### src/rtl/upcounter_sync_pkg.sv
// Shared definitions for the up-counter: default geometry and the per-edge operation encoding.
// Latency: n/a (types, constants and a pure function only).
// Backpressure: n/a.
package upcounter_sync_pkg;

    // Default geometry, kept identical to the down-counter defaults.
    localparam int DEF_WIDTH  = 4;
    localparam int DEF_MODULO = 16;

    // Operation selected at an edge, in priority order clear > load > increment > hold.
    typedef enum logic [1:0] {
        OP_HOLD  = 2'd0,
        OP_INC   = 2'd1,
        OP_LOAD  = 2'd2,
        OP_CLEAR = 2'd3
    } op_e;

    // Resolve the control inputs to the single operation that takes effect.
    function automatic op_e op_sel(input logic clr, input logic ld, input logic en);
        op_e op;
        if (clr) begin
            op = OP_CLEAR;
        end else if (ld) begin
            op = OP_LOAD;
        end else if (en) begin
            op = OP_INC;
        end else begin
            op = OP_HOLD;
        end
        return op;
    endfunction

endpackage

### src/rtl/upcounter_sync.sv
// Modulo-N up-counter with clear/load/enable, wrap or saturate, terminal pulse, sticky overflow, compare match.
// Latency: all outputs registered; q, tc, ovf and match update one edge after the controls are applied.
// Backpressure: none; the counter accepts clr/ld/en on every edge, en is the only flow control.
module upcounter_sync
    import upcounter_sync_pkg::*;
#(
    parameter int WIDTH    = DEF_WIDTH,
    parameter int MODULO   = DEF_MODULO,
    parameter int SATURATE = 0
) (
    input  logic             clk,
    input  logic             rst,
    input  logic             clr,
    input  logic             ld,
    input  logic [WIDTH-1:0] ld_val,
    input  logic             en,
    input  logic [WIDTH-1:0] cmp_val,
    input  logic             ovf_clr,
    output logic [WIDTH-1:0] q,
    output logic             tc,
    output logic             ovf,
    output logic             match
);

    // Refuse to elaborate with a count range that does not fit the counter width.
    generate
        if (WIDTH < 1 || MODULO < 2 || longint'(MODULO) > (longint'(1) << WIDTH)) begin : g_bad_params
            $error("upcounter_sync: MODULO must be in 2..2**WIDTH and WIDTH >= 1");
        end
    endgenerate

    // Terminal count value; for MODULO == 2**WIDTH this is all-ones and wrap is natural rollover.
    localparam logic [WIDTH-1:0] TERM = WIDTH'(MODULO - 1);
    localparam logic [WIDTH-1:0] ONE  = WIDTH'(1);

    logic [WIDTH-1:0] q_q, q_d;
    logic             tc_q, tc_d;
    logic             ovf_q, ovf_d;
    logic             match_q, match_d;
    op_e              op;
    logic             at_term;
    logic             term_evt;

    // Next-state for every register, derived from the single resolved operation.
    always_comb begin
        op       = op_sel(clr, ld, en);
        at_term  = (q_q == TERM);
        term_evt = (op == OP_INC) && at_term;
        q_d      = q_q;
        case (op)
            OP_CLEAR: q_d = '0;
            OP_LOAD:  q_d = (ld_val > TERM) ? TERM : ld_val;
            OP_INC: begin
                if (!at_term) begin
                    q_d = q_q + ONE;
                end else if (SATURATE != 0) begin
                    q_d = q_q;
                end else begin
                    q_d = '0;
                end
            end
            default:  q_d = q_q;
        endcase
        tc_d    = term_evt;
        // A terminal event on the same edge as ovf_clr keeps the flag set.
        ovf_d   = term_evt | (ovf_q & ~ovf_clr);
        // Compare against the value q is about to take so match lines up with q.
        match_d = (q_d == cmp_val);
    end

    // State registers; reset clears everything without waiting for a clock.
    always_ff @(posedge clk or negedge rst) begin
        if (!rst) begin
            q_q     <= '0;
            tc_q    <= 1'b0;
            ovf_q   <= 1'b0;
            match_q <= 1'b0;
        end else begin
            q_q     <= q_d;
            tc_q    <= tc_d;
            ovf_q   <= ovf_d;
            match_q <= match_d;
        end
    end

    assign q     = q_q;
    assign tc    = tc_q;
    assign ovf   = ovf_q;
    assign match = match_q;

endmodule
### config.mk
export PLATFORM = asap7
export DESIGN_NAME = upcounter_sync
export DESIGN_NICKNAME = d
export VERILOG_FILES = /design/src/rtl/upcounter_sync_pkg.sv /design/src/rtl/upcounter_sync.sv
export SDC_FILE = /design/constraint.sdc
export NUM_CORES = 1
export LEC_CHECK = 0
export BUFFER_PORTS_ARGS = -buffer_cell BUFx2_ASAP7_75t_R
export CORE_AREA = 1 1 5.1 5.3
export CORNER = BC
export DETAILED_ROUTE_END_ITERATION = 8
export DIE_AREA = 0 0 6.1 6.3
export PLACE_DENSITY = 0.77
export SLEW_MARGIN = 20
export SYNTH_ARGS = -nofsm -noshare
export SYNTH_HDL_FRONTEND = slang
export SYNTH_SLANG_ARGS = --single-unit
export TNS_END_PERCENT = 1
### constraint.sdc
# times in ps, capacitances in fF
create_clock -name clk -period 200 [get_ports clk]
set_clock_uncertainty 15 [all_clocks]
set_input_delay 10 -clock clk [delete_from_list [all_inputs] [get_ports clk]]
set_output_delay 10 -clock clk [all_outputs]
set_load 1 [all_outputs]
==> impl_metrics.toml <==
[placement]
placed_area_um2 = 9.929
dp_hpwl_um = 118.5
pre_cts_ws_ps = 10.45
routabilityCongestion = 0.4739
io_buffer_count = 20
dp_cells = 113

[critical_path]
ff2ff_path_depth = 5
critPathBufInv = 1
arrival_ps = 190
worst-setup-path-type = "register to register"
cp_slowest_stage_delay_ps = 58
r2r_end = "match"
cpMaxStageDelayCell = "DFFASRHQNx1"
path_max_fanout = 6
required_ps = 199
cp_top_family = "flip-flops"
reg2reg_slack_ps = 9
worstPathCellList = "INVx2 > AND4x1 > OA31x2 > XNOR2x1 > AND4x2"
r2r-start = "q[0]"
path_depth = 5
crit_path_end_kind = "register"
start_kind = "register"

[global_route]
grt_pass1_vias = 714
grt_pass1_wl_um = 279
grt_max_degree = 11
track_usage_pct = 5.479
overflow = 0

[drt]
drc = 0
wl_m4_um = 17
routed-wl-m3_um = 75
top_layer = "M5"
first_iter_violations = 17
m2_length_um = 50
via_count = 685
drt-pass1-iter-count = 3
vias_per_cell = 4.964
wl_per_cell_um = 1.087
drt_wl_total_um = 150
ant_nets = 0

[finish]
final_cell_area_um2 = 11.75
diodes = 0
nets = 123
area_delta_synth_final_pct = 54.40
drive_gt1_share_pct = 55.56
fin_util_pct = 71.64
stdcell_count = 138

[clocking]
cts_made_buffers = 3
cts-root-buf = "BUFx2"
ctsResizeCount = 0
cts_setup_buffers = 0
cts_tree = "built"
cts.sinks = 7
clk_latency_ps = 27
holdBufCountCts = 21
clk_pin_slew_ps = 10
clockBufferDepth = 2
cts_max_level = 1

[sta]
slew_headroom_pct = 85.66
fmax_mhz = 5233
layout_setup_ws_ps = 8.921
whs_ps = 3.507
rsz0062_at_grt = "false"
tightest_slew_ps = 45.89
setup_violations = 0
fin_crit_sh_pct = 95.54
slew_violations = 0
hold_violations = 0
setup_tns_ps = 0
fin_crit_ps = 191.1

[synth]
yosys_warnings = 1
ys_top_cells_by_area = "DFFASRHQNx1 (35%), INVx1 (6.3%), AND3x1 (4.6%), XNOR2x1 (4.6%), XNOR2x2 (4.2%)"
ys_ff_latch = 7
synth_top_area_cell = "DFFASRHQNx1"
yosysMostFrequentCell = "INVx1"
netlist_area_um2 = 7.611
synth_comb_area_leader = "simple AND/OR/NAND/NOR gates"
avgSynthCellArea_um2 = 0.1290
yosysSeqAreaShare_pct = 34.87
synth_xor_xnor_area_share_pct = 8.812
synth-simple-area-share_pct = 27.78
async_flop_share_pct = 100.0
synth_cell_types = 25
synthCells = 59
synth_compound_area_share_pct = 15.33
synthTopCellsByCount = "INVx1 (11), DFFASRHQNx1 (7), AND3x1 (4)"
synthFlopType = "DFFASRHQNx1"
yosysTopAreaCellShare_pct = 34.87
synth-adder-area-share_pct = 0

[pwr]
leakage_nw = 5.965
ir_drop_v = 0.004876
powerDensity_mw_per_mm2 = 11020
total_power_uw = 129.5

[hold_path]
worstHoldPathType = "input port to register"
min_to = "q[2]"
min-delay-start = "en"
min_path_cells = 3

[job]
cap_violations = 0

[floorplan]
die_h_um = 6.300
start_util_pct = 46.40
coreArea_um2 = 16.40
die_w_um = 6.100
rows = 15
io_pins = 21
dieArea_um2 = 38.43

[outcome]
status = "finished clean"
-- layout by cell type, fill, tap and decap left out, drive strengths merged, types with 2 or more instances in the layout --
cell / count
BUF: 46
INV: 13
OAI21: 2
AND3: 4
TIEHI: 7
OR3: 2
OR4: 3
NAND2: 3
XNOR2: 4
NOR2: 3
DFFASRHQN: 7
OA21: 2
AND4: 3
AND2: 3
-- logic make-up (layout without fill, tap and decap cells) --
group | after synthesis | in the layout
XOR/XNOR | 4 | 4
buffers and inverters | 16 | 59
flip-flops | 7 | 7
AND/OR/NAND/NOR | 22 | 22
AO/OA/AOI/OAI | 9 | 9
other | 1 | 7
-- power breakdown --
| group | internal (mW) | switching, mW | total (mW) |
|---|---|---|---|
| clock network | 0.0263 | 0.0184 | 0.0447 |
| registers | 0.0362 | 0.00354 | 0.0397 |
| logic | 0.0256 | 0.0195 | 0.0451 |
| total | 0.0881 | 0.0414 | 0.130 |
-- how the worst max path moves through the flow --
stage	start	end	slack, ps
6_report	q[0]	match	9
5_1_grt	q[0]	match	5
4_1_cts	q[0]	match	10
3_5_place_dp	q[0]	match	10
3_3_place_gp	q[0]	match	13
2_1_floorplan	q[0]	match	9
-- routing by layer --
layer | up-vias | global-route usage, %
M6 | 0 | 0
M7 | - | 0
M2 | 356 | 11.13
M4 | 11 | 2.752
M3 | 36 | 10.58
M1 | 282 | -
M5 | 0 | 2.503
-- area by class of cell --
| class | count | area [um2] |
|---|---|---|
| Clock buffer | 4 | 0.2916 |
| Multi-Input combinational cell | 35 | 3.951 |
| Tie cell | 7 | 0.3062 |
| Timing Repair Buffer | 42 | 3.076 |
| Fill cell | 103 | 4.651 |
| Inverter | 13 | 0.5978 |
| Sequential cell | 7 | 2.654 |
| Tap cell | 30 | 0.8748 |
-- state kept, by name, summed over array words and instances, names as in the netlist --
name and cells:
q 4, match 1, ovf 1, tc 1
-- tightest hold or removal path: stages --
cell	delay, ps
BUFx2	14
NOR2x1	9
AO221x2	22
(Power assumes the default switching activity.)
